### config.mk
export PLATFORM = asap7
export DESIGN_NAME = id_ex_stage
export DESIGN_NICKNAME = d
export VERILOG_FILES = /design/src/rtl/id_ex_stage.sv
export SDC_FILE = /design/constraint.sdc
export NUM_CORES = 1
export LEC_CHECK = 0
export ABC_AREA = 0
export BUFFER_PORTS_ARGS = -buffer_cell BUFx2_ASAP7_75t_R
export CAP_MARGIN = 10
export CORE_MARGIN = 1
export CORE_UTILIZATION = 40
export CORNER = WC
export DETAILED_ROUTE_END_ITERATION = 16
export GPL_ROUTABILITY_DRIVEN = 0
export HOLD_SLACK_MARGIN = 5.0
export PLACE_DENSITY = 0.64
export SYNTH_ARGS = -nofsm -noshare
export SYNTH_HDL_FRONTEND = slang
export SYNTH_SLANG_ARGS = --single-unit
### constraint.sdc
# times in ps, capacitances in fF
create_clock -name clk -period 460 [get_ports clk]
set_clock_uncertainty 10 [all_clocks]
set_input_delay 23 -clock clk [delete_from_list [all_inputs] [get_ports clk]]
set_output_delay 23 -clock clk [all_outputs]
set_load 0.5 [all_outputs]
### src/rtl/id_ex_stage.sv
// ID/EX pipeline register with load-use interlock and EX operand forwarding muxes.
// Latency: ID fields appear on ID_EX_* one cycle later; stall/alu_a/alu_b/store_data are combinational.
// Backpressure: stall holds PC and IF/ID for one cycle while a bubble enters EX; flush overrides stall.
// Optional: define HAZARD_STATS_EN to add the saturating stall_count output.
module id_ex_stage #(
    parameter int          DATA_W   = 64,
    parameter logic [4:0]  ZERO_REG = 5'd31
) (
    input  logic              clk,
    input  logic              rst_n,
    input  logic              flush,
    input  logic              id_valid,
    input  logic [4:0]        id_Rn1,
    input  logic [4:0]        id_Rm2,
    input  logic [4:0]        id_Rd,
    input  logic [DATA_W-1:0] id_RegData1,
    input  logic [DATA_W-1:0] id_RegData2,
    input  logic [DATA_W-1:0] id_SignExt,
    input  logic              id_RegWrite,
    input  logic              id_MemRead,
    input  logic              id_MemWrite,
    input  logic              id_MemtoReg,
    input  logic              id_ALUSrc,
    input  logic [3:0]        id_ALUCtl,
    input  logic [1:0]        ForwardA,
    input  logic [1:0]        ForwardB,
    input  logic [DATA_W-1:0] EX_MEM_ALUResult,
    input  logic [DATA_W-1:0] MEM_WB_WriteData,
    output logic              stall,
    output logic [4:0]        ID_EX_RegisterRn1,
    output logic [4:0]        ID_EX_RegisterRm2,
    output logic [4:0]        ID_EX_RegisterRd,
    output logic              ID_EX_valid,
    output logic              ID_EX_RegWrite,
    output logic              ID_EX_MemRead,
    output logic              ID_EX_MemWrite,
    output logic              ID_EX_MemtoReg,
    output logic [3:0]        ID_EX_ALUCtl,
    output logic [DATA_W-1:0] alu_a,
    output logic [DATA_W-1:0] alu_b,
    output logic [DATA_W-1:0] store_data
`ifdef HAZARD_STATS_EN
    ,
    output logic [31:0]       stall_count
`endif
);

    typedef struct packed {
        logic              valid;
        logic [4:0]        rn1;
        logic [4:0]        rm2;
        logic [4:0]        rd;
        logic              reg_write;
        logic              mem_read;
        logic              mem_write;
        logic              mem_to_reg;
        logic              alu_src;
        logic [3:0]        alu_ctl;
        logic [DATA_W-1:0] reg_data1;
        logic [DATA_W-1:0] reg_data2;
        logic [DATA_W-1:0] sign_ext;
    } id_ex_t;

    // A bubble names XZR everywhere so it can never match a consumer's source register.
    function automatic id_ex_t bubble();
        id_ex_t b;
        b            = '0;
        b.rn1        = ZERO_REG;
        b.rm2        = ZERO_REG;
        b.rd         = ZERO_REG;
        return b;
    endfunction

    id_ex_t pipe_q, pipe_d;
    logic   stall_d;

    // Load-use hazard: the load in EX has not produced its data yet; flush kills the consumer anyway.
    always_comb begin
        stall_d = 1'b0;
        if (!flush && pipe_q.valid && pipe_q.mem_read && (pipe_q.rd != ZERO_REG) && id_valid &&
            ((pipe_q.rd == id_Rn1) || (pipe_q.rd == id_Rm2))) begin
            stall_d = 1'b1;
        end
    end

    // Next pipeline contents: flush bubble, then stall bubble, then the decoded instruction.
    always_comb begin
        pipe_d = bubble();
        if (!flush && !stall_d) begin
            pipe_d.valid      = id_valid;
            pipe_d.rn1        = id_Rn1;
            pipe_d.rm2        = id_Rm2;
            pipe_d.rd         = id_Rd;
            pipe_d.reg_write  = id_valid & id_RegWrite;
            pipe_d.mem_read   = id_valid & id_MemRead;
            pipe_d.mem_write  = id_valid & id_MemWrite;
            pipe_d.mem_to_reg = id_valid & id_MemtoReg;
            pipe_d.alu_src    = id_ALUSrc;
            pipe_d.alu_ctl    = id_ALUCtl;
            pipe_d.reg_data1  = id_RegData1;
            pipe_d.reg_data2  = id_RegData2;
            pipe_d.sign_ext   = id_SignExt;
        end
    end

    // ID/EX pipeline register; reset leaves a bubble in EX.
    always_ff @(posedge clk or negedge rst_n) begin
        if (!rst_n) begin
            pipe_q <= bubble();
        end else begin
            pipe_q <= pipe_d;
        end
    end

    // Forward mux A: 10 takes EX/MEM, 01 takes MEM/WB, 00 and 11 keep the register file value.
    always_comb begin
        case (ForwardA)
            2'b10:   alu_a = EX_MEM_ALUResult;
            2'b01:   alu_a = MEM_WB_WriteData;
            default: alu_a = pipe_q.reg_data1;
        endcase
    end

    // Forward mux B feeds both store data and, unless an immediate is selected, the ALU.
    always_comb begin
        case (ForwardB)
            2'b10:   store_data = EX_MEM_ALUResult;
            2'b01:   store_data = MEM_WB_WriteData;
            default: store_data = pipe_q.reg_data2;
        endcase
    end

    assign alu_b             = pipe_q.alu_src ? pipe_q.sign_ext : store_data;
    assign stall             = stall_d;
    assign ID_EX_RegisterRn1 = pipe_q.rn1;
    assign ID_EX_RegisterRm2 = pipe_q.rm2;
    assign ID_EX_RegisterRd  = pipe_q.rd;
    assign ID_EX_valid       = pipe_q.valid;
    assign ID_EX_RegWrite    = pipe_q.reg_write;
    assign ID_EX_MemRead     = pipe_q.mem_read;
    assign ID_EX_MemWrite    = pipe_q.mem_write;
    assign ID_EX_MemtoReg    = pipe_q.mem_to_reg;
    assign ID_EX_ALUCtl      = pipe_q.alu_ctl;

`ifdef HAZARD_STATS_EN
    logic [31:0] stall_count_q, stall_count_d;

    // Count interlock bubbles only; flush bubbles are not hazards. Saturates at all-ones.
    always_comb begin
        stall_count_d = stall_count_q;
        if (stall_d && (stall_count_q != 32'hFFFF_FFFF)) begin
            stall_count_d = stall_count_q + 32'd1;
        end
    end

    // Hazard statistics register.
    always_ff @(posedge clk or negedge rst_n) begin
        if (!rst_n) begin
            stall_count_q <= 32'd0;
        end else begin
            stall_count_q <= stall_count_d;
        end
    end

    assign stall_count = stall_count_q;
`endif

endmodule
==> results of run 1 <==
-- path summary, 6_finish.rpt --
path                                     startpoint              endpoint  slack (ps)  cells past startpoint
worst min register to register          ID_EX_valid  ID_EX_RegisterRn1[0]         252                      7
min in group asynchronous                     rst_n           pipe_q[181]          12                      5
worst max register to register  ID_EX_RegisterRd[0]            pipe_q[60]         -27                      7
worst min-delay path                       id_Rd[2]   ID_EX_RegisterRd[2]          11                      5
max in group asynchronous                     rst_n  ID_EX_RegisterRm2[3]         290                      5
worst max-delay path            ID_EX_RegisterRd[0]            pipe_q[60]         -27                      7
-- synth_stat cells --
cell,n,area [um^2]
AO31x2,64,14.9
OA21x2,128,13.1
NAND2x1,320,28.0
OR2x2,64,5.60
AO21x1,64,5.60
AND3x1,182,15.9
BUFx4f,12,1.40
AND5x1,3,0.350
AND2x2,2,0.175
TIEHIx1,1,0.0437
OAI21x1,1,0.117
AND3x2,19,1.94
INVx2,1,0.0583
OR3x1,15,1.31
XOR2x2,10,1.60
BUFx6f,9,1.31
OR5x1,1,0.117
DFFASRHQNx1,217,82.3
INVx1,30,1.31
BUFx3,6,0.525
OA211x2,128,14.9
BUFx2,133,9.70
-- worst reg2reg max path, stage delays in order, from the launching register on --
cell         delay, ps
DFFASRHQNx1        115
OR5x1               80
AND5x1              44
OAI21x1             18
BUFx6f              37
BUFx6f              44
BUFx12f             55
AND3x1              43
-- where the power goes --
part | switching (W) | total [W] | internal [W]
clock | 0.000161 | 0.000342 | 0.000181
sequential | 0.0000167 | 0.000351 | 0.000333
combinational | 0.000175 | 0.000426 | 0.000248
total | 0.000353 | 0.00112 | 0.000762
-- kinds of logic after synthesis --
group,synth area share
AND/OR/NAND/NOR,0.267
XOR/XNOR,0.00801
flip-flops,0.411
other,0.000218
AO/OA/AOI/OAI,0.243
buffers and inverters,0.0714
-- layout make-up --
type                       instances  area [um^2]
clock buffer                      19         5.00
clock inverter                     5        0.379
fill                            2205          172
inverter                          31         1.72
multi-input combinational       1001          104
sequential                       217         82.3
tap                              164         4.78
tie                              217         9.49
timing repair buffer            1498          114
timing repair inverter             2        0.131
-- sequential cells by signal (all words and copies together) (netlist names) --
name / count
ID_EX_RegWrite: 1
pipe_q: 193
ID_EX_MemRead: 1
ID_EX_RegisterRd: 5
ID_EX_RegisterRm2: 5
ID_EX_MemWrite: 1
ID_EX_valid: 1
ID_EX_RegisterRn1: 5
ID_EX_ALUCtl: 4
ID_EX_MemtoReg: 1
-- per-stage QoR --
step                worst slack [ps]  instance area [um^2]  hold slack [ps]  TNS (ps)  utilization
floorplan                       41.0                   210            -29.8         0            -
detailed placement              12.6                   250             40.4         0        0.506
global placement                15.5                   250             39.4         0        0.506
CTS                            -18.3                   291            -36.3      -247        0.589
finish                         -26.8                   322             11.1     -2769        0.652
global route                   -34.6                   322             6.69     -3698        0.652
-- per-layer routing --
metal | vias to the layer above | track usage | routed length (um)
M1 | 7777 | - | -
M2 | 11400 | 0.280 | 2260
M3 | 2164 | 0.275 | 3790
M4 | 338 | 0.0526 | 1140
M5 | 0 | 0.0414 | 445
M6 | 0 | 0 | 0
M7 | - | 0 | 0
-- placed cells by master, fill, tap and decap left out, drive strengths merged --
| master | count |
|---|---|
| OR5 | 1 |
| OA211 | 128 |
| OAI21 | 1 |
| TIEHI | 217 |
| OA21 | 128 |
| DFFASRHQN | 217 |
| XOR2 | 10 |
| NAND2 | 320 |
| AO31 | 64 |
| BUF | 1517 |
| OR3 | 15 |
| AND3 | 201 |
| AO21 | 64 |
| OR2 | 64 |
| AND2 | 2 |
| AND5 | 3 |
| INV | 38 |
-- timing repair --
item                                    4_1_cts  5_1_grt
hold buffers                                460      397
cloned                                        2        4
endpoints found under the hold margin       286      212
setup buffers                                 7        2
endpoints found under the setup margin       58      192
pin swaps                                     5        1
==> impl_metrics.json, run 1 <==
{
  "grt_pass1_vias": 18100,
  "overflow": 0,
  "tightest_slew_ps": 241,
  "final_nets": 3335,
  "synth.cell_area_um2": 200,
  "final_cells": 3154,
  "numCtsBuffers": 15,
  "cts_tree": "done",
  "cp_max_fo": 21,
  "clock-sinks": 217,
  "core_area_um2": 494,
  "vdd_ir_drop_max_mv": 2.75,
  "hold_viol": 0,
  "ys_warn_count": 1,
  "drv_slew": 0,
  "finalSetupViolations": 197,
  "buffer_ports.inserted": 568,
  "wl_mm": 7.64,
  "grt_pass1_wl_mm": 9.94,
  "cp.required_ps": 530,
  "synth_seq_cells": 217,
  "arrival_ps": 557,
  "row_count": 82,
  "die_w_um": 24.4,
  "post_drt_wl_per_cell_um": 2.42,
  "total_power_w": 0.00112,
  "via_per_inst": 6.88,
  "dp_cells": 2258,
  "violations": "negative setup slack",
  "area_delta_synth_final_pct": 60.9,
  "status": "complete, but fails checks",
  "cts_max_level": 1,
  "avgSynthCellArea_um2": 0.142,
  "cp.buffers_inverters": 3,
  "antenna_cells": 0,
  "grt_max_degree": 70,
  "synthCells": 1410,
  "worstSetupEndpointType": "register",
  "power_leakage_nw": 3290,
  "cpMaxStageDelayCell": "DFFASRHQNx1",
  "min_period_ps": 487,
  "clkTransAtPathRegs_ps": 24,
  "slowest_delay_ps": 115,
  "grt_usage": 0.133,
  "clockBufferDepth": 3,
  "drt_iter0_markers": 438,
  "vias": 21700,
  "hpwl_mm": 4.83,
  "fmax_mhz": 2050,
  "drc": 0,
  "critPathMostFrequentCell": "BUFx6f",
  "max-cap-violations": 0,
  "timing_worst_setup_path_type": "reg -> reg",
  "worst_path_dominant_cell_family": "simple AND/OR/NAND/NOR gates",
  "insertion_delay_ps": 119,
  "die_area_um2": 594,
  "relSlewSlack": 0.247,
  "ant_nets": 0,
  "hold_path.class": "in -> reg",
  "setup_slack_ps": -26.8,
  "start_util": 0.406,
  "firstDrtPassIters": 4,
  "cp-start-kind": "register",
  "ys_seq_area_frac": 0.411,
  "drive_above_1_share": 0.652,
  "post_synth_num_cell_types": 22,
  "pin_count": 569,
  "rsz0062_at_grt": "yes",
  "min_period_over_period": 1.06,
  "fp.dieH_um": 24.4,
  "root_buffer": "BUFx8",
  "powerDensity_nw_per_um2": 3470,
  "cp_cell_sequence": "OR5x1 > AND5x1 > OAI21x1 > BUFx6f > BUFx6f > BUFx12f > AND3x1"
}
No activity file was read; power rests on OpenSTA's default activity.
==> run 2, diff against run 1 <==
--- a/config.mk
+++ b/config.mk
@@ -14,7 +14,7 @@
 export DETAILED_ROUTE_END_ITERATION = 16
 export GPL_ROUTABILITY_DRIVEN = 0
 export HOLD_SLACK_MARGIN = 5.0
-export PLACE_DENSITY = 0.64
+export PLACE_DENSITY = 0.67
 export SYNTH_ARGS = -nofsm -noshare
 export SYNTH_HDL_FRONTEND = slang
 export SYNTH_SLANG_ARGS = --single-unit
==> constraint.sdc (replaced) <==
# times in ps, capacitances in fF
create_clock -name clk -period 420 [get_ports clk]
set_clock_uncertainty 10 [all_clocks]
set_input_delay 21 -clock clk [delete_from_list [all_inputs] [get_ports clk]]
set_output_delay 21 -clock clk [all_outputs]
set_load 0.5 [all_outputs]
==> impl_metrics.json, run 2 (synthesis results as in run 1) <==
{
  "layout_commonest_cell": "BUFx2",
  "finalSetupViolations": 280,
  "wl_m4_mm": 1.25,
  "insertion_delay_ps": 120,
  "die_w_um": 24.4,
  "status": "complete, but fails checks",
  "via_per_inst": 6.98,
  "pre_cts_ws_ps": -26.5,
  "vias": 22200,
  "post_drt_wl_per_cell_um": 2.53,
  "setup_slack_ps": -62.6,
  "min_period_ps": 483,
  "m3_length_mm": 4.08,
  "rr_worst_depth": 7,
  "cp-start-kind": "register",
  "largest_reg_flops": 193,
  "fill_cells": 1910,
  "clkTransAtPathRegs_ps": 24,
  "grt_pass1_vias": 18700,
  "start_util": 0.406,
  "cp.required_ps": 495,
  "fin_setup_tns_ps": -11830,
  "die_area_um2": 594,
  "grt_pass1_wl_mm": 10.3,
  "core_area_um2": 494,
  "cp_max_fo": 24,
  "power_leakage_nw": 3480,
  "tightest_slew_ps": 284,
  "min_period_over_period": 1.15,
  "row_count": 82,
  "final_cells": 3189,
  "clockBufferDepth": 3,
  "overflow": 0,
  "vdd_ir_drop_max_mv": 3.05,
  "drv_slew": 0,
  "buffer_ports.inserted": 568,
  "cts_tree": "done",
  "rsz0062_at_grt": "yes",
  "drive_above_1_share": 0.673,
  "violations": "negative setup slack",
  "cts_max_level": 1,
  "area_delta_synth_final_pct": 65.6,
  "wl_m2_mm": 2.23,
  "whs_ps": 7.28,
  "layout_common_cells": "BUFx2 (1,395), NAND2x1 (268), DFFASRHQNx1 (217), TIEHIx1 (217), AND3x1 (182)",
  "drt_iter0_markers": 449,
  "final_nets": 3369,
  "final_util": 0.672,
  "antenna_cells": 0,
  "worstSetupEndpointType": "register",
  "hold_path.class": "in -> async",
  "r2r-end": "pipe_q[24]",
  "drc": 0,
  "grt_usage": 0.137,
  "grt_max_degree": 77,
  "firstDrtPassIters": 4,
  "pin_count": 569,
  "numCtsBuffers": 14,
  "clock-sinks": 217,
  "relSlewSlack": 0.113,
  "fmax_mhz": 2070,
  "hpwl_mm": 4.91,
  "dp_cells": 2278,
  "wl_mm": 8.05,
  "root_buffer": "BUFx8",
  "r2r_slack_ps": -63,
  "top_register": "pipe_q",
  "arrival_ps": 557,
  "fp.dieH_um": 24.4,
  "timing_worst_setup_path_type": "reg -> reg",
  "hold_viol": 0,
  "r2r-start": "ID_EX_RegisterRd[3]",
  "max-cap-violations": 0,
  "powerDensity_nw_per_um2": 3780,
  "ant_nets": 0
}
-- run 2: metrics by stage --
step / total power (W) / instance area (um^2)
2_1_floorplan: 0.000599 / 210
3_3_place_gp: 0.000737 / 252
3_5_place_dp: 0.000740 / 252
4_1_cts: 0.00119 / 302
5_1_grt: 0.00128 / 332
6_report: 0.00125 / 332
-- run 2: layer usage --
metal	GRT usage	vias up	part of all wire
M7	0	-	0.00025
M3	0.292	2371	0.51
M2	0.282	11600	0.28
M6	0	4	0
M1	-	7846	-
M4	0.0531	422	0.15
M5	0.0454	4	0.060
-- run 2: worst max path at each step --
| stage | startpoint | endpoint | cells past startpoint |
|---|---|---|---|
| after global placement | ID_EX_RegisterRd[4] | pipe_q[138] | 6 |
| after global routing | ID_EX_RegisterRd[1] | stall | 6 |
| final | ID_EX_RegisterRd[3] | pipe_q[24] | 7 |
| after detailed placement | ID_EX_RegisterRd[4] | pipe_q[138] | 6 |
| after CTS | ID_EX_RegisterRd[0] | stall | 6 |
| after floorplan | ID_EX_RegisterRd[4] | pipe_q[132] | 6 |
-- run 2: worst max-delay path, cell delays in order (launching register included) --
cell and delay, ps:
DFFASRHQNx1 117, OR5x1 81, AND5x1 40, OAI21x1 19, BUFx6f 36, BUFx6f 43, BUFx12f 47, AND3x1 45
-- run 2: cell type report --
cell class	instances	area, um^2	share of cell area
well taps	164	4.78	0.0144
clock inverters	6	0.802	0.00242
multi-input cells	1001	107	0.323
inverters	31	1.72	0.00519
repair inverters	1	0.0875	0.000264
clock buffers	18	4.83	0.0146
flip-flops and latches	217	82.3	0.248
tie cells	217	9.49	0.0286
repair buffers	1534	121	0.364
-- run 2: power breakdown --
part	internal (W)	switching, W
clock	0.000195	0.000180
sequential	0.000365	0.0000211
combinational	0.000287	0.000202
-- run 2: repair_timing --
item,4_1_cts,5_1_grt
cloned,9,1
endpoints found under the hold margin,284,202
setup buffers,16,3
pin swaps,46,10
endpoints found under the setup margin,275,281
hold buffers,466,393
==> run 3, diff against run 2 <==
--- a/config.mk
+++ b/config.mk
@@ -9,12 +9,12 @@
 export BUFFER_PORTS_ARGS = -buffer_cell BUFx2_ASAP7_75t_R
 export CAP_MARGIN = 10
 export CORE_MARGIN = 1
-export CORE_UTILIZATION = 40
+export CORE_UTILIZATION = 47
 export CORNER = WC
 export DETAILED_ROUTE_END_ITERATION = 16
 export GPL_ROUTABILITY_DRIVEN = 0
 export HOLD_SLACK_MARGIN = 5.0
-export PLACE_DENSITY = 0.67
+export PLACE_DENSITY = 0.76
 export SYNTH_ARGS = -nofsm -noshare
 export SYNTH_HDL_FRONTEND = slang
 export SYNTH_SLANG_ARGS = --single-unit
==> impl_metrics.json, run 3 (synthesis results as in run 1) <==
{
  "rsz0062_at_grt": "yes",
  "r2r_slack_ps": -85,
  "cts_max_level": 1,
  "r2r-end": "pipe_q[74]",
  "via_per_inst": 7.55,
  "status": "complete, but fails checks",
  "fill_cells": 1147,
  "clock-sinks": 217,
  "insertion_delay_ps": 150,
  "finalSetupViolations": 404,
  "total_power_w": 0.00137,
  "die_area_um2": 513,
  "buffer_ports.inserted": 568,
  "drt_iter0_markers": 758,
  "overflow": 0,
  "fin_setup_tns_ps": -19488,
  "antenna_cells": 0,
  "pin_count": 569,
  "largest_reg_flops": 193,
  "drc": 0,
  "firstDrtPassIters": 4,
  "tightest_slew_ps": 293,
  "final_nets": 3592,
  "m3_length_mm": 5.02,
  "numCtsBuffers": 27,
  "die_w_um": 22.6,
  "area_delta_synth_final_pct": 75.3,
  "cp_max_fo": 3,
  "ant_nets": 0,
  "clkTransAtPathRegs_ps": 26,
  "grt_pass1_wl_mm": 11.0,
  "cpMaxStageDelayCell": "DFFASRHQNx1",
  "arrival_ps": 476,
  "drive_above_1_share": 0.700,
  "crit_start": "ID_EX_RegisterRd[4]",
  "whs_ps": -58.7,
  "root_buffer": "BUFx4",
  "setup_slack_ps": -86.5,
  "layout_commonest_cell": "BUFx2",
  "cp.required_ps": 389,
  "violations": "negative hold slack, negative setup slack",
  "min_period_ps": 507,
  "timing_worst_setup_path_type": "reg -> out",
  "grt_max_degree": 102,
  "grt_usage": 0.171,
  "relSlewSlack": 0.0838,
  "clockBufferDepth": 3,
  "hold_path.class": "in -> reg",
  "vdd_ir_drop_max_mv": 2.12,
  "wl_m2_mm": 2.30,
  "fp.dieH_um": 22.6,
  "grt_pass1_vias": 19800,
  "slowest_delay_ps": 103,
  "min_period_over_period": 1.21,
  "start_util": 0.474,
  "fin_area_um2": 351,
  "post_drt_wl_per_cell_um": 3.01,
  "r2r-start": "ID_EX_RegisterRd[4]",
  "powerDensity_nw_per_um2": 3900,
  "fmax_mhz": 1970,
  "cp_cell_sequence": "BUFx3 > XOR2x2 > AND5x2 > OAI21x1 > INVx3 > BUFx2",
  "power_leakage_nw": 3780,
  "hpwl_mm": 4.71,
  "layout_common_cells": "BUFx2 (1,582), NAND2x1 (256), DFFASRHQNx1 (217), TIEHIx1 (217), AND3x1 (182)",
  "max-cap-violations": 0,
  "hold_viol": 18,
  "rr_worst_depth": 9,
  "cp-start-kind": "register",
  "critPathCapture": "stall",
  "wl_m4_mm": 2.02,
  "cts_tree": "done",
  "core_area_um2": 422,
  "top_register": "pipe_q",
  "worstSetupEndpointType": "primary output",
  "row_count": 76,
  "pre_cts_ws_ps": -20.4,
  "vias": 25700,
  "wl_mm": 10.3,
  "placed_cell_area_um2": 252,
  "drv_slew": 0
}
-- run 3: cell types whose count changed in the layout (fill, tap and decap cells not counted), sizes merged --
cell and delta:
BUF +234, INV -1, CKINVDC -1
-- run 3: final cells by class --
| type | count | area, um^2 | area share |
|---|---|---|---|
| Timing Repair inverter | 4 | 0.642 | 0.00183 |
| Sequential cell | 217 | 82.3 | 0.234 |
| Inverter | 31 | 1.74 | 0.00494 |
| Multi-Input combinational cell | 1001 | 108 | 0.307 |
| Clock buffer | 45 | 7.00 | 0.0199 |
| Tap cell | 152 | 4.43 | 0.0126 |
| Timing Repair Buffer | 1741 | 138 | 0.392 |
| Tie cell | 217 | 9.49 | 0.0270 |
| Clock inverter | 1 | 0.0729 | 0.000208 |
-- run 3: how the worst min path moves through the flow --
| stage | startpoint | end | cells after the start |
|---|---|---|---|
| floorplan | rst_n | ID_EX_RegisterRd[0] | 0 |
| global placement | rst_n | pipe_q[24] | 1 |
| detailed placement | rst_n | pipe_q[25] | 1 |
| CTS | id_SignExt[2] | pipe_q[2] | 4 |
| global route | id_RegData1[9] | pipe_q[137] | 4 |
| finish | id_RegData1[9] | pipe_q[137] | 4 |
-- run 3: metrics by stage --
| step | utilization | cells |
|---|---|---|
| CTS | 0.729 | 2835 |
| floorplan | - | 1626 |
| detailed placement | 0.596 | 2260 |
| finish | 0.831 | 3409 |
| global placement | 0.596 | 2260 |
| global route | 0.831 | 3409 |
-- run 3: repair_timing --
item                                   CTS  global route
cloned                                  19             0
pin swaps                               50            14
hold buffers                           473           569
setup endpoints to repair              328           410
setup buffers                           37             6
endpoints found under the hold margin  434           214
-- run 3: report_power, final --
group | internal, W | total, W | leakage (nW) | switching (W)
registers | 0.000365 | 0.000389 | 478 | 0.0000236
clock network | 0.000246 | 0.000435 | 130 | 0.000189
logic | 0.000310 | 0.000546 | 3170 | 0.000233
total | 0.000920 | 0.00137 | 3780 | 0.000446
-- run 3: routing by layer --
layer,track usage,part of all wire,vias to the layer above
M2,0.337,0.22,12700
M1,-,-,8301
M4,0.0735,0.20,833
M5,0.0661,0.088,22
M6,0.00219,0.0013,4
M7,0.00198,0.00097,-
M3,0.362,0.49,3820
-- run 3: critical path, delay by kind of cell (launching register included) --
kind / cells / cell delay, ps
flip-flops: 1 / 103
buffers and inverters: 3 / 85
AND/OR/NAND/NOR: 1 / 60
XOR/XNOR: 1 / 52
AO/OA/AOI/OAI: 1 / 25
